[src/rtl/uart_tx_arbiter_if.sv]
// uart_tx_arbiter_if: requester and transmitter signals shared by the UART TX arbiter
// master: client/transmitter side, drives req_valid, req_data, tx_busy
// slave:  arbiter side, drives req_ready, tx_start, tx_data, active_id,
//         ctrl_busy, frame_done, err_timeout
interface uart_tx_arbiter_if #(
    parameter int NUM_REQ = 4,
    parameter int DATA_W = 8
);
    logic [NUM_REQ-1:0] req_valid;
    logic [NUM_REQ*DATA_W-1:0] req_data;
    logic [NUM_REQ-1:0] req_ready;
    logic tx_start;
    logic [DATA_W-1:0] tx_data;
    logic tx_busy;
    logic [$clog2(NUM_REQ)-1:0] active_id;
    logic ctrl_busy;
    logic frame_done;
    logic err_timeout;
    modport master (
        output req_valid, req_data, tx_busy,
        input  req_ready, tx_start, tx_data, active_id, ctrl_busy, frame_done, err_timeout
    );
    modport slave (
        input  req_valid, req_data, tx_busy,
        output req_ready, tx_start, tx_data, active_id, ctrl_busy, frame_done, err_timeout
    );
endinterface

[src/rtl/uart_tx_arbiter.sv]
// uart_tx_arbiter: round-robin arbiter sharing one UART byte transmitter among NUM_REQ requesters
// clk, rst_n : clock, synchronous active-low reset
// bus (slave): req_valid/req_data/req_ready per-requester byte handshake,
//              tx_start/tx_data/tx_busy transmitter control,
//              active_id/ctrl_busy/frame_done/err_timeout status
module uart_tx_arbiter #(
    parameter int NUM_REQ = 4,
    parameter int DATA_W = 8,
    parameter int ACK_TIMEOUT = 8
) (
    input logic clk,
    input logic rst_n,
    uart_tx_arbiter_if.slave bus
);
    localparam int IW = $clog2(NUM_REQ);
    typedef enum logic [1:0] {IDLE, START, WAIT_BUSY, WAIT_DONE} state_t;
    state_t state;
    logic [IW-1:0] rr_ptr;
    logic [IW-1:0] win;
    logic [7:0] cnt;
    logic grant;
    function automatic logic [IW-1:0] wrap_add(input logic [IW-1:0] base, input int off);
        int s;
        s = int'(base) + off;
        return IW'(s >= NUM_REQ ? s - NUM_REQ : s);
    endfunction
    // scan from the farthest offset down so the nearest valid requester after rr_ptr wins
    always_comb begin
        win = rr_ptr;
        for (int k = NUM_REQ - 1; k >= 0; k--)
            if (bus.req_valid[wrap_add(rr_ptr, k)]) win = wrap_add(rr_ptr, k);
    end
    assign grant = state == IDLE && !bus.tx_busy && |bus.req_valid;
    assign bus.req_ready = grant ? NUM_REQ'(1) << win : '0;
    assign bus.ctrl_busy = state != IDLE;
    always_ff @(posedge clk) begin
        if (!rst_n) begin
            state <= IDLE;
            rr_ptr <= '0;
            cnt <= '0;
            bus.tx_start <= 1'b0;
            bus.tx_data <= '0;
            bus.active_id <= '0;
            bus.frame_done <= 1'b0;
            bus.err_timeout <= 1'b0;
        end else begin
            bus.tx_start <= 1'b0;
            bus.frame_done <= 1'b0;
            bus.err_timeout <= 1'b0;
            case (state)
                IDLE: if (grant) begin
                    bus.tx_data <= bus.req_data[win*DATA_W +: DATA_W];
                    bus.active_id <= win;
                    rr_ptr <= wrap_add(win, 1);
                    bus.tx_start <= 1'b1;
                    state <= START;
                end
                START: begin
                    cnt <= '0;
                    state <= WAIT_BUSY;
                end
                WAIT_BUSY: if (bus.tx_busy) state <= WAIT_DONE;
                else begin
                    cnt <= cnt + 8'd1;
                    if (cnt + 8'd1 == 8'(ACK_TIMEOUT)) begin
                        bus.err_timeout <= 1'b1;
                        state <= IDLE;
                    end
                end
                WAIT_DONE: if (!bus.tx_busy) begin
                    bus.frame_done <= 1'b1;
                    state <= IDLE;
                end
                default: state <= IDLE;
            endcase
        end
    end
endmodule

[src/flat_wrapper.sv]
// flat-port wrapper written by rule: the top's interface ports become plain ports
module uart_tx_arbiter_flat 
#(
    parameter int NUM_REQ = 4,
    parameter int DATA_W = 8,
    parameter int ACK_TIMEOUT = 8
)
  (clk, rst_n, bus_req_valid, bus_req_data, bus_tx_busy, bus_req_ready, bus_tx_start, bus_tx_data, bus_active_id, bus_ctrl_busy, bus_frame_done, bus_err_timeout);
  uart_tx_arbiter_if #(.NUM_REQ(NUM_REQ), .DATA_W(DATA_W)) bus_i ();
  input logic clk;
  input logic rst_n;
  input wire logic [$bits(bus_i.req_valid)-1:0] bus_req_valid;
  input wire logic [$bits(bus_i.req_data)-1:0] bus_req_data;
  input wire logic [$bits(bus_i.tx_busy)-1:0] bus_tx_busy;
  output wire logic [$bits(bus_i.req_ready)-1:0] bus_req_ready;
  output wire logic [$bits(bus_i.tx_start)-1:0] bus_tx_start;
  output wire logic [$bits(bus_i.tx_data)-1:0] bus_tx_data;
  output wire logic [$bits(bus_i.active_id)-1:0] bus_active_id;
  output wire logic [$bits(bus_i.ctrl_busy)-1:0] bus_ctrl_busy;
  output wire logic [$bits(bus_i.frame_done)-1:0] bus_frame_done;
  output wire logic [$bits(bus_i.err_timeout)-1:0] bus_err_timeout;
  assign bus_i.req_valid = bus_req_valid;
  assign bus_i.req_data = bus_req_data;
  assign bus_i.tx_busy = bus_tx_busy;
  assign bus_req_ready = bus_i.req_ready;
  assign bus_tx_start = bus_i.tx_start;
  assign bus_tx_data = bus_i.tx_data;
  assign bus_active_id = bus_i.active_id;
  assign bus_ctrl_busy = bus_i.ctrl_busy;
  assign bus_frame_done = bus_i.frame_done;
  assign bus_err_timeout = bus_i.err_timeout;
  uart_tx_arbiter #(.NUM_REQ(NUM_REQ), .DATA_W(DATA_W), .ACK_TIMEOUT(ACK_TIMEOUT)) u_core (.clk(clk), .rst_n(rst_n), .bus(bus_i));
endmodule
[config.mk]
export PLATFORM = ihp-sg13g2
export DESIGN_NAME = uart_tx_arbiter_flat
export DESIGN_NICKNAME = d
export VERILOG_FILES = /design/src/rtl/uart_tx_arbiter_if.sv /design/src/rtl/uart_tx_arbiter.sv /design/src/flat_wrapper.sv
export SDC_FILE = /design/constraint.sdc
export NUM_CORES = 1
export LEC_CHECK = 0
export BUFFER_PORTS_ARGS = -buffer_cell sg13g2_buf_2
export CORE_MARGIN = 35
export CORE_UTILIZATION = 56
export DETAILED_ROUTE_END_ITERATION = 10
export GPL_ROUTABILITY_DRIVEN = 0
export PLACE_DENSITY_LB_ADDON = 0.15
export SYNTH_ARGS = -nofsm -noshare
export SYNTH_HDL_FRONTEND = slang
export SYNTH_SLANG_ARGS = --single-unit
export TNS_END_PERCENT = 10
[constraint.sdc]
create_clock -name clk -period 1.5 [get_ports clk]
set_input_delay 0.15 -clock clk [delete_from_list [all_inputs] [get_ports clk]]
set_output_delay 0.15 -clock clk [all_outputs]
set_load 0.005 [all_outputs]
# Word-level counts from Yosys, hierarchy flattened
# Cells that the tools add are included.
[totals]
elab_cells = 80
register_bits = 25
out_inout_bits = 18
[op_classes]
shift = 2
n_lt_le_gt_ge = 9
muxes = 28
add_sub_neg = 10
n_eq_ne = 8
reduce_logical = 13
bitwise = 2
[ops]
columns = ["operator", "count"]
rows = [
  ["$shiftx 32x6->8", 1],
  ["$mux 2", 13],
  ["$pmux 8 s2", 1],
  ["$ge 3x3->1 const B", 4],
  ["$lt 2x3->1 const B", 4],
  ["$sub 2x1->2 const B", 5],
  ["$add 8x1->8 const B", 1],
  ["$bmux 1 s2", 4],
  ["$eq 8x4->1 const B", 1],
  ["$mux 8", 1],
  ["$pmux 2 s4", 1],
  ["$reduce_and 2->1", 4],
  ["$mux 1", 7],
  ["$add 2x1->3 const B", 2],
  ["$add 2x2->3 const B", 2],
  ["$eq 2x2->1 const B", 2],
  ["$mux 4", 1],
  ["$ne 2x2->1 const B", 2],
  ["$reduce_bool 2->1", 2],
  ["$reduce_or 4->1", 1],
  ["$shl 1x2->4 const A", 1],
  ["$ge 2x3->1 const B", 1],
  ["$ne 3x2->1 const B", 1],
  ["$reduce_and 3->1", 1],
  ["7 further kinds", 9],
]

# Logic depth before layout (Yosys ltp)
# Gate-level depths: netlist (run 1).
[logic_depth]
word_depth = 12
mapped_depth = 8
mapped_depth_nobuf = 7

# Least setup slack after synthesis (run 1)
# Ideal clock, no wire load.
[synth_timing]
path_type = "reg2reg"
from = "register u_core.rr_ptr[0]"
to = "register u_core.bus.tx_data[0] (netlist name)"
arrival_time_ns = 0.928
n_path_buf = 3
setup_ns = 0.120
stages_incl_launch_ff = 9
period_less_slack_ns = 1.048
setup_slack_ns = 0.452
path_cell_list = "dfrbpq_1 nand2b_1 buf_4 a21o_1 buf_8 buf_8 nand4_1 a21o_1 nand3_1"
[synth_between]
elab_chain_len = 10
word_cells_on_any_way = 28
classes_between = "add/sub (7); order compare (4); shift (1); mux (16)"
[synth_rtl]
columns = ["element", "line_no", "rtl"]
rows = [
  ["start, declared", "uart_tx_arbiter.sv:18", "logic [IW-1:0] rr_ptr;"],
  ["start signal, assigned", "uart_tx_arbiter.sv:54", "rr_ptr <= wrap_add(win, 1);"],
  ["$add 2x2->3", "uart_tx_arbiter.sv:24", "s = int'(base) + off;"],
  ["$ge 3x3->1 or $sub 2x1->2 (tied branches)", "uart_tx_arbiter.sv:25", "return IW'(s >= NUM_REQ ? s - NUM_REQ : s);"],
  ["$mux 2", "uart_tx_arbiter.sv:25", ""],
  ["$bmux 1 s2", "uart_tx_arbiter.sv:31", "if (bus.req_valid[wrap_add(rr_ptr, k)]) win = wrap_add(rr_ptr, k);"],
  ["$mux 1 (implied by the code)", "uart_tx_arbiter.sv:31", ""],
  ["$mux 2 (3 in a row)", "uart_tx_arbiter.sv:31", ""],
  ["$mux 2 (*)", "uart_tx_arbiter.sv:31", ""],
  ["$shiftx 32x6->8 (*)", "uart_tx_arbiter.sv:52", "bus.tx_data <= bus.req_data[win*DATA_W +: DATA_W];"],
]
# Mark *: on every way between the ends. The rest lies on a longest branch, timed or not. The select of a mux whose other input is x is not followed.
# A chain may end at the register's enable or synchronous reset.

# Worst setup path in the final report (run 1)
[layout_timing]
from = "register u_core.rr_ptr[0]"
to = "register u_core.bus.tx_data[0] (netlist name)"
[layout_between]
elab_chain_len = 10
word_cells_on_any_way = 28
classes_between = "add/sub (7); order compare (4); shift (1); mux (16)"
[layout_rtl]
columns = ["element", "line_no"]
rows = [
  ["$add 2x2->3", "uart_tx_arbiter.sv:24"],
  ["$ge 3x3->1 or $sub 2x1->2 (tied branches)", "uart_tx_arbiter.sv:25"],
  ["$mux 2", "uart_tx_arbiter.sv:25"],
  ["$bmux 1 s2", "uart_tx_arbiter.sv:31"],
  ["$mux 1 (implied by the code)", "uart_tx_arbiter.sv:31"],
  ["$mux 2 (3 in a row)", "uart_tx_arbiter.sv:31"],
  ["$mux 2 (*)", "uart_tx_arbiter.sv:31"],
  ["$shiftx 32x6->8 (*)", "uart_tx_arbiter.sv:52"],
]
# Marked as above.

==> results by group, run 1 <==
Power
  – Power per Cell Area: 375 nW/um^2
  – Leak pwr: 145 nW
  – Peak VDD IR: 0.00283 V
  – Tot Pwr: 1.68 mW

Clocking
  – Post-CTS Setup Bufs: 0
  – Hold buffers post-CTS: 0
  – H-Tree Depth: 2
  – Post-CTS sizing: 0
  – CTS sink count: 25
  – Clk root buf: buf_4
  – Clock buffer count from CTS: 5
  – CTS tree: built
  – Clk buf depth: 2
  – Clock slew seen by the registers of the worst setup and hold paths: 0.05 ns
  – Clock latency on the worst-skew pair: 0.19 ns

Floorplanning
  – Initial Utilization: around 58%
  – Die width: 153 um
  – I/O Pins: 57
  – TAP cells: 0
  – Die area: 23300 sq um
  – Vert. Die Dim: 153 um
  – Core Box Area: 6550 sq um
  – Row Count: 21

Drt
  – Vias: 2146
  – Total wire length: 8890 um
  – Initial drt markers: 134
  – Antenna Nets Post-Route: 0
  – Drt wl/cell: 24.3 um
  – DR vias/cell: ~6
  – Residual DRC: 0
  – Drt pass-1 iters: 4

STA
  – Layout Skew: 0.00464 ns
  – Final Hold Vio Count: 0
  – Unrepaired setup endpoints after global routing: no
  – Setup TNS: 0 ns
  – Hold slack final: 0.121 ns
  – Max Freq: 0.750 GHz
  – Slew @ Worst Pin: 0.227 ns
  – Relative slew slack: roughly nine tenths
  – Pins over their fanout limit: 0
  – Final setup viols: 0
  – Final period utilization: 88.9%
  – Crit path time final: 1.33 ns
  – Slew Viols, Final: 0

Worst setup path
  – Worst-path fanout max: 8
  – Startpoint class of the critical path: register
  – Critical Path Sink Type: register
  – Required @ worst endpoint: roughly 1.6 ns
  – Arrival time at the worst endpoint: about 1.4 ns
  – Reg-to-reg slack, setup: 0.17 ns
  – R2r worst-path depth: 7
  – Kind of critical path: register to register

Logic synthesis
  – Mean Syn Cell Area: 14.1 sq um
  – Number of synthesized register bits: 25
  – Top cells by area, synth: dfrbpq_1, and2_1, a221oi_1
  – Yosys top cell by area: dfrbpq_1
  – Cells after Synth: roughly 270
  – Mapped cell area: 3820 sq um
  – Cell variety after synth: 32
  – Synth warn: 1
  – Seq/Total Area, Yosys: between 30 and 40%
  – Yosys top cell area share: 32.0%

Global routing
  – GRT Total Usage: roughly 5%
  – Initial antenna violation count: 0
  – Global route overflow: 0
  – Largest net degree at the start of global routing: 9
  – Vias in the first global route: 2200
  – Global-route wire length before repair: 14000 um

Place
  – Post-detail-place hpwl: 7640 um
  – IO Port Bufs: 56
  – Placed cell area: approximately 4400 sq um

Layout
  – Share of post-route cells with drive strength above 1: 19.7%
  – P&R area growth vs syn: 17.0%
  – Fin area: 4470 sq um
  – Diodes inserted: 0
  – Nets: 404

Hold path
  – Min-Delay Path Class: input pin to register
  – Hold depth: 3

Job
  – Max-cap violations: 0

Outcome
  – Status: finished, final reports clean
Yosys cell counts:
master	count
a21o_1	18
a21oi_1	25
a221oi_1	16
and2_1	35
and3_1	3
and4_1	1
buf_1	6
buf_2	2
buf_4	6
buf_8	8
dfrbpq_1	25
inv_1	5
inv_4	1
nand2_1	6
nand2_2	2
nand2b_1	23
nand3_1	22
nand3b_1	2
nand4_1	17
nor2_1	13
nor2_2	1
nor2b_1	2
nor3_1	7
nor3_2	1
nor4_2	1
o21ai_1	10
or2_1	3
or3_2	2
or4_1	1
tiehi	1
xnor2_1	3
xor2_1	3
cells by family after synthesis:
family | Yosys count | synth area share [%]
DFF | 25 | 32.0
and+or+nand+nor | 142 | 35.3
xor gates and xnor gates | 6 | 2.28
AOI/OAI and AO/OA | 69 | 20.4
other | 1 | 0.190
buffers and inverters | 28 | 9.82
placed cells by master, fill, tap and decap left out, types with 2 or more instances in the layout:
cell      instances
a21o_1           18
a21oi_1          25
a221oi_1         16
and2_1           35
and3_1            3
buf_1            26
buf_2            59
buf_4             5
dfrbpq_1         25
inv_1             8
nand2_1           6
nand2_2           2
nand2b_1         23
nand3_1          22
nand3b_1          2
nand4_1          17
nor2_1           13
nor2b_1           2
nor3_1            7
o21ai_1          10
or2_1             3
or3_2             2
tiehi            25
xnor2_1           3
xor2_1            3
stage by stage:
stage	instances	utilization, %	setup slack (ns)
5_1_grt	366	68.2	0.0647
3_3_place_gp	358	66.9	0.233
2_1_floorplan	295	-	0.452
3_5_place_dp	358	66.9	0.155
6_report	366	68.2	0.167
4_1_cts	366	68.2	0.160
flip-flops by register name (all words and copies together), names as in the netlist:
signal	flops
u_core.bus.tx_start	1
u_core.rr_ptr	2
u_core.bus.tx_data	8
u_core.state	2
u_core.bus.err_timeout	1
u_core.cnt	8
u_core.bus.active_id	2
u_core.bus.frame_done	1
per-layer routing:
layer	share of wire [%]	global-route usage [%]	up-vias	routed length, um
Metal4	1.5	0	0	135
Metal5	0	0	-	0
Metal2	50	12.0	954	4470
Metal3	48	8.81	37	4280
Metal1	-	-	1155	-
critical path, stage by stage, from the launching register on:
cell and delay, ns:
dfrbpq_1 0.25, nor2b_1 0.09, o21ai_1 0.18, buf_2 0.17, buf_1 0.17, nand4_1 0.17
a21o_1 0.15, nand3_1 0.04
area by class of cell:
type,instances,area [sq um]
Clock buffer,5,72.6
Clock inverter,3,16.3
Fill cell,372,2080
Inverter,6,38.1
Multi-Input combinational cell,217,2220
Sequential cell,25,1220
Tie cell,25,181
Timing Repair Buffer,85,724
final timing paths:
check / from / endpoint
worst min-delay path: rst_n / u_core.bus.tx_start
worst max register to register: u_core.rr_ptr[0] / u_core.bus.tx_data[0]
worst min register to register: u_core.bus.tx_data[7] / u_core.bus.tx_data[7]
worst max-delay path: u_core.rr_ptr[0] / u_core.bus.tx_data[0]
where the power goes:
group / total, mW / switching, mW / internal [mW]
Clock: 0.274 / 0.145 / 0.129
Combinational: 0.413 / 0.227 / 0.186
Sequential: 0.989 / 0.0248 / 0.965
Total: 1.68 / 0.397 / 1.28
Power figures use the tool's default switching activity.
==> inputs of run 2 (changes only) <==
PLACE_DENSITY = 0.83   (was unset)
PLACE_DENSITY_LB_ADDON = unset   (was 0.15)
==> results by group, run 2 (synthesis results as in run 1) <==
Outcome
  – Status: finished, final reports clean (unchanged)

Global routing
  – Largest net degree at the start of global routing: 9 (unchanged)
  – Global route overflow: 0 (unchanged)
  – GRT Total Usage: 5.15% (was 5.13%)
  – Vias in the first global route: 2158 (was 2200)
  – Initial antenna violation count: 0 (unchanged)
  – Global-route wire length before repair: 14100 um (was 14000 um)

Floorplanning
  – Vert. Die Dim: 153 um (unchanged)
  – TAP cells: 0 (unchanged)
  – Initial Utilization: 58.3% (unchanged)
  – Die width: 153 um (unchanged)
  – Core Box Area: 6550 sq um (unchanged)
  – Row Count: 21 (unchanged)
  – Die area: 23300 sq um (unchanged)
  – I/O Pins: 57 (unchanged)

STA
  – Pins over their fanout limit: 0 (unchanged)
  – Slew @ Worst Pin: 0.357 ns (was 0.227 ns)
  – Slew Viols, Final: 0 (unchanged)
  – Setup TNS: 0 ns (unchanged)
  – Final setup viols: 0 (unchanged)
  – Unrepaired setup endpoints after global routing: no (unchanged)
  – Final period utilization: 91.6% (was 88.9%)
  – Relative slew slack: 85.8% (was 90.9%)
  – Layout Skew: 0.00268 ns (was 0.00464 ns)
  – Crit path time final: 1.37 ns (was 1.33 ns)
  – Hold slack final: 0.126 ns (was 0.121 ns)
  – Final WS setup: 0.125 ns (was 0.167 ns)
  – Final Hold Vio Count: 0 (unchanged)
  – Max Freq: 0.728 GHz (was 0.750 GHz)

Layout
  – Diodes inserted: 0 (unchanged)
  – Largest registers: u_core.bus.tx_data (8), u_core.cnt (8) (unchanged)
  – Commonest non-fill, non-tap cell in the layout: buf_2 (unchanged)
  – Share of post-route cells with drive strength above 1: 19.5% (was 19.7%)
  – Fin area: 4480 sq um (was 4470 sq um)
  – Final Instance Count excl. Fillers: 365 (was 366)
  – P&R area growth vs syn: 17.1% (was 17.0%)
  – Nets: 403 (was 404)
  – Most frequent cells in the layout: buf_2, and2_1, buf_1 (unchanged)

Worst setup path
  – Kind of critical path: register to output port (was register to register)
  – R2r worst-path depth: 7 (unchanged)
  – Critical Path Sink Type: output port (was register)
  – Worst-path fanout max: 7 (was 8)
  – Required @ worst endpoint: 1.35 ns (was 1.58 ns)
  – Arrival time at the worst endpoint: 1.22 ns (was 1.41 ns)
  – Startpoint class of the critical path: register (unchanged)

Drt
  – Residual DRC: 0 (unchanged)
  – Vias: 2171 (was 2146)
  – Antenna Nets Post-Route: 0 (unchanged)
  – Initial drt markers: 206 (was 134)
  – DR vias/cell: 5.95 (was 5.86)
  – Drt pass-1 iters: 4 (unchanged)
  – Total wire length: 9110 um (was 8890 um)
  – Drt wl/cell: 25.0 um (was 24.3 um)

Clocking
  – Hold buffers post-CTS: 0 (unchanged)
  – Clk buf depth: 2 (unchanged)
  – Clk root buf: buf_4 (unchanged)
  – CTS sink count: 25 (unchanged)
  – Post-CTS Setup Bufs: 0 (unchanged)
  – Clock slew seen by the registers of the worst setup and hold paths: 0.05 ns (about the same)
  – Post-CTS sizing: 0 (unchanged)
  – Clock latency on the worst-skew pair: 0.19 ns (about the same)
  – H-Tree Depth: 2 (unchanged)
  – CTS tree: built (unchanged)
  – Clock buffer count from CTS: 5 (unchanged)

Hold path
  – Min-Delay Path Class: input pin to register (unchanged)
  – Hold depth: 3 (unchanged)

Power
  – Leak pwr: 149 nW (was 145 nW)
  – Power per Cell Area: 376 nW/um^2 (was 375 nW/um^2)
  – Peak VDD IR: 0.00415 V (was 0.00283 V)

Place
  – Cells after DPL: 357 (was 358)
  – Placed cell area: 4390 sq um (was 4380 sq um)
  – Post-place setup slack: 0.170 ns (was 0.155 ns)
  – Post-detail-place hpwl: 7840 um (was 7640 um)
  – IO Port Bufs: 56 (unchanged)

Job
  – Max-cap violations: 0 (unchanged)
run 2: metrics by stage:
stage / power (mW) / utilization [%]
finish: 1.69 / 68.3
global route: 1.76 / 68.3
detailed placement: 1.42 / 67.0
CTS: 1.69 / 68.3
global placement: 1.41 / 67.0
floorplan: 1.30 / -
run 2: worst paths after layout:
path | slack (ns) | startpoint | endpoint
max | 0.13 | u_core.rr_ptr[1] | bus_req_ready[1]
min | 0.13 | rst_n | u_core.bus.tx_start
max reg2reg | 0.13 | u_core.rr_ptr[0] | u_core.bus.tx_data[0]
min reg2reg | 0.33 | u_core.cnt[7] | u_core.cnt[7]
run 2: critical path, stage by stage, from the launching register on:
cell and delay [ns]:
dfrbpq_1 0.26, buf_1 0.17, a21o_1 0.16, nand3_1 0.18, nor3_1 0.15, buf_2 0.11
run 2: area by class of cell:
| type | instances | area [sq um] |
|---|---|---|
| Clock buffer | 5 | 72.6 |
| Clock inverter | 3 | 16.3 |
| Fill cell | 357 | 2080 |
| Inverter | 6 | 38.1 |
| Multi-Input combinational cell | 217 | 2220 |
| Sequential cell | 25 | 1220 |
| Tie cell | 25 | 181 |
| Timing Repair Buffer | 84 | 729 |
run 2: layer usage:
metal   vias to the layer above  routed length [um]  GRT usage, %
Metal5                        -                   0             0
Metal2                      968                4610          12.3
Metal3                       51                4260          8.66
Metal1                     1152                   -             -
Metal4                        0                 239             0
run 2: report_power, final:
| part | total [mW] | internal (mW) | switching (mW) |
|---|---|---|---|
| registers | 0.989 | 0.965 | 0.0243 |
| logic | 0.424 | 0.192 | 0.231 |
| clock network | 0.273 | 0.129 | 0.144 |
==> inputs of run 3 (changes only) <==
--- a/config.mk
+++ b/config.mk
@@ -9,4 +9,5 @@
 export CORE_MARGIN = 35
 export CORE_UTILIZATION = 56
+export CTS_CLUSTER_DIAMETER = 200
 export DETAILED_ROUTE_END_ITERATION = 10
 export GPL_ROUTABILITY_DRIVEN = 0
==> constraint.sdc (replaced) <==
create_clock -name clk -period 1.5 [get_ports clk]
set_input_delay 0.075 -clock clk [delete_from_list [all_inputs] [get_ports clk]]
set_output_delay 0.075 -clock clk [all_outputs]
set_load 0.005 [all_outputs]
==> results by group, run 3 (synthesis results as in run 1) <==
Outcome
  – Status: finished, final reports clean (unchanged)

Worst setup path
  – CP dominant cell by count: buf_1
  – Critical Path Sink Type: register (was output port)
  – Critical path buffer and inverter count: 2 (unchanged)
  – Arrival time at the worst endpoint: 1.42 ns (was 1.22 ns)
  – Worst path cell trace: nand2b_1 > buf_1 > buf_1 > a21oi_1 > a221oi_1 > a21o_1 > nand3_1 (was buf_1 > a21o_1 > nand3_1 > nor3_1 > buf_2)
  – Startpoint class of the critical path: register (unchanged)
  – R2r worst-path depth: 7 (unchanged)
  – Required @ worst endpoint: 1.57 ns (was 1.35 ns)
  – Critical Path Stages: 7 (was 5)
  – Critical Path Slowest Stage Cell: dfrbpq_1 (unchanged)
  – Kind of critical path: register to register (was register to output port)
  – CP peak stage delay: 0.25 ns (was 0.26 ns)
  – Top cell family by delay on the critical path: compound AO/OA/AOI/OAI gates (was simple AND/OR/NAND/NOR gates)
  – Worst-path fanout max: 8 (was 7)

Clocking
  – H-Tree Depth: 2 (unchanged)
  – Clock slew seen by the registers of the worst setup and hold paths: 0.05 ns (about the same)
  – CTS sink count: 25 (unchanged)
  – Post-CTS Setup Bufs: 0 (unchanged)
  – CTS tree: built (unchanged)
  – Hold buffers post-CTS: 0 (unchanged)
  – Clock latency on the worst-skew pair: 0.19 ns (about the same)
  – Clock buffer count from CTS: 5 (unchanged)
  – Clk root buf: buf_4 (unchanged)
  – Post-CTS sizing: 0 (unchanged)
  – Clk buf depth: 2 (unchanged)

STA
  – Final Hold Vio Count: 0 (unchanged)
  – Max Freq: 0.741 GHz (was 0.728 GHz)
  – Slew Viols, Final: 0 (unchanged)
  – Hold slack final: 0.0762 ns (was 0.126 ns)
  – Setup TNS: 0 ns (unchanged)
  – Crit path time final: 1.35 ns (was 1.37 ns)
  – Slew @ Worst Pin: 0.350 ns (was 0.357 ns)
  – Final WS setup: 0.150 ns (was 0.125 ns)
  – Final period utilization: 90.0% (was 91.6%)
  – Relative slew slack: 86.0% (was 85.8%)
  – Layout Skew: 0.00498 ns (was 0.00268 ns)
  – Pins over their fanout limit: 0 (unchanged)
  – Final setup viols: 0 (unchanged)
  – Unrepaired setup endpoints after global routing: no (unchanged)

Global routing
  – Initial antenna violation count: 0 (unchanged)
  – Global-route wire length before repair: 14400 um (was 14100 um)
  – Vias in the first global route: 2280 (was 2158)
  – GRT Total Usage: 5.28% (was 5.15%)
  – Largest net degree at the start of global routing: 9 (unchanged)
  – Global route overflow: 0 (unchanged)

Drt
  – DR vias/cell: 6.03 (was 5.95)
  – Wire length on Metal2: 4650 um (was 4610 um)
  – Total wire length: 9410 um (was 9110 um)
  – Drt wl/cell: 25.6 um (was 25.0 um)
  – Residual DRC: 0 (unchanged)
  – Antenna Nets Post-Route: 0 (unchanged)
  – Metal3 wire length: 4490 um (was 4260 um)
  – Initial drt markers: 295 (was 206)
  – Vias: 2219 (was 2171)
  – Drt pass-1 iters: 4 (unchanged)
  – DR WL Metal4: 264 um (was 239 um)

Floorplanning
  – Vert. Die Dim: 153 um (unchanged)
  – Row Count: 21 (unchanged)
  – Die area: 23300 sq um (unchanged)
  – Core Box Area: 6550 sq um (unchanged)
  – Initial Utilization: 58.3% (unchanged)
  – Die width: 153 um (unchanged)
  – I/O Pins: 57 (unchanged)
  – TAP cells: 0 (unchanged)

Power
  – Switching Power: 0.408 mW (was 0.399 mW)
  – Leak pwr: 151 nW (was 149 nW)
  – Reg power frac: 58.5% (was 58.7%)
  – Clock network power share: 16.4% (was 16.2%)
  – Int Pwr: 1.28 mW (was 1.29 mW)
  – Switching Fraction: 24.2% (was 23.7%)
  – Power per Cell Area: 377 nW/um^2 (was 376 nW/um^2)
  – Logic pwr share: 25.2% (was 25.1%)
  – Tot Pwr: 1.69 mW (about the same)
  – Peak VDD IR: 0.00203 V (was 0.00415 V)

Place
  – Cells after DPL: 357 (unchanged)
  – Placed cell area: 4370 sq um (was 4390 sq um)
  – Post-detail-place hpwl: 7920 um (was 7840 um)
  – IO Port Bufs: 56 (unchanged)
  – Post-place setup slack: 0.184 ns (was 0.170 ns)

Layout
  – Multi-input logic area: 2220 sq um (unchanged)
  – Nets: 406 (was 403)
  – Final Instance Count excl. Fillers: 368 (was 365)
  – Largest registers: u_core.bus.tx_data (8), u_core.cnt (8) (unchanged)
  – Share of post-route cells with drive strength above 1: 19.3% (was 19.5%)
  – Most frequent cells in the layout: buf_2, and2_1, buf_1 (unchanged)
  – Diodes inserted: 0 (unchanged)
  – Fin area: 4490 sq um (was 4480 sq um)
  – P&R area growth vs syn: 17.3% (was 17.1%)
  – Commonest non-fill, non-tap cell in the layout: buf_2 (unchanged)
  – Fillers: 344 (was 357)
  – FF/Latch Area: 1220 sq um (unchanged)
  – Utilization after layout: 68.4% (was 68.3%)

Job
  – Max-cap violations: 0 (unchanged)

Hold path
  – Min-Delay Path Class: input pin to register (unchanged)
  – Hold depth: 3 (unchanged)
-- run 3: changes by cell type in the layout (fill, tap and decap cells not counted) --
cell	before	now
buf_1	26	29
buf_8	1	0
buf_2	57	58
-- run 3: final cells by class --
type | instances | area share, %
clock inverter | 3 | 0.364
clock buffer | 5 | 1.62
tie | 25 | 4.05
timing repair buffer | 87 | 16.4
multi-input combinational | 217 | 49.4
inverter | 6 | 0.850
sequential | 25 | 27.3
-- run 3: worst paths after layout --
path	to	from	slack, ns
worst max-delay path	u_core.bus.tx_data[0]	u_core.rr_ptr[0]	0.15
worst min-delay path	u_core.bus.tx_start	rst_n	0.08
worst max register to register	u_core.bus.tx_data[0]	u_core.rr_ptr[0]	0.15
worst min register to register	u_core.bus.tx_data[5]	u_core.bus.tx_data[5]	0.33
-- run 3: worst reg2reg max path, stage delays in order (launching register included) --
cell and delay (ns):
dfrbpq_1 0.25, nand2b_1 0.15, buf_1 0.19, buf_1 0.17
a21oi_1 0.09, a221oi_1 0.12, a21o_1 0.16, nand3_1 0.09
-- run 3: metal layers --
layer   global-route usage [%]  part of all wire, %
Metal2                    12.4                   49
Metal3                    8.99                   48
Metal4                       0                  2.8
Metal5                       0                    0
-- run 3: power groups by stage --
stage                     combinational, mW  clock (mW)  sequential [mW]
after global placement                0.404           0            0.999
after global routing                  0.469       0.304            0.992
after CTS                             0.417       0.286            0.989
final                                 0.425       0.277            0.989
after detailed placement              0.415           0             1.00
after floorplan                       0.307           0            0.994
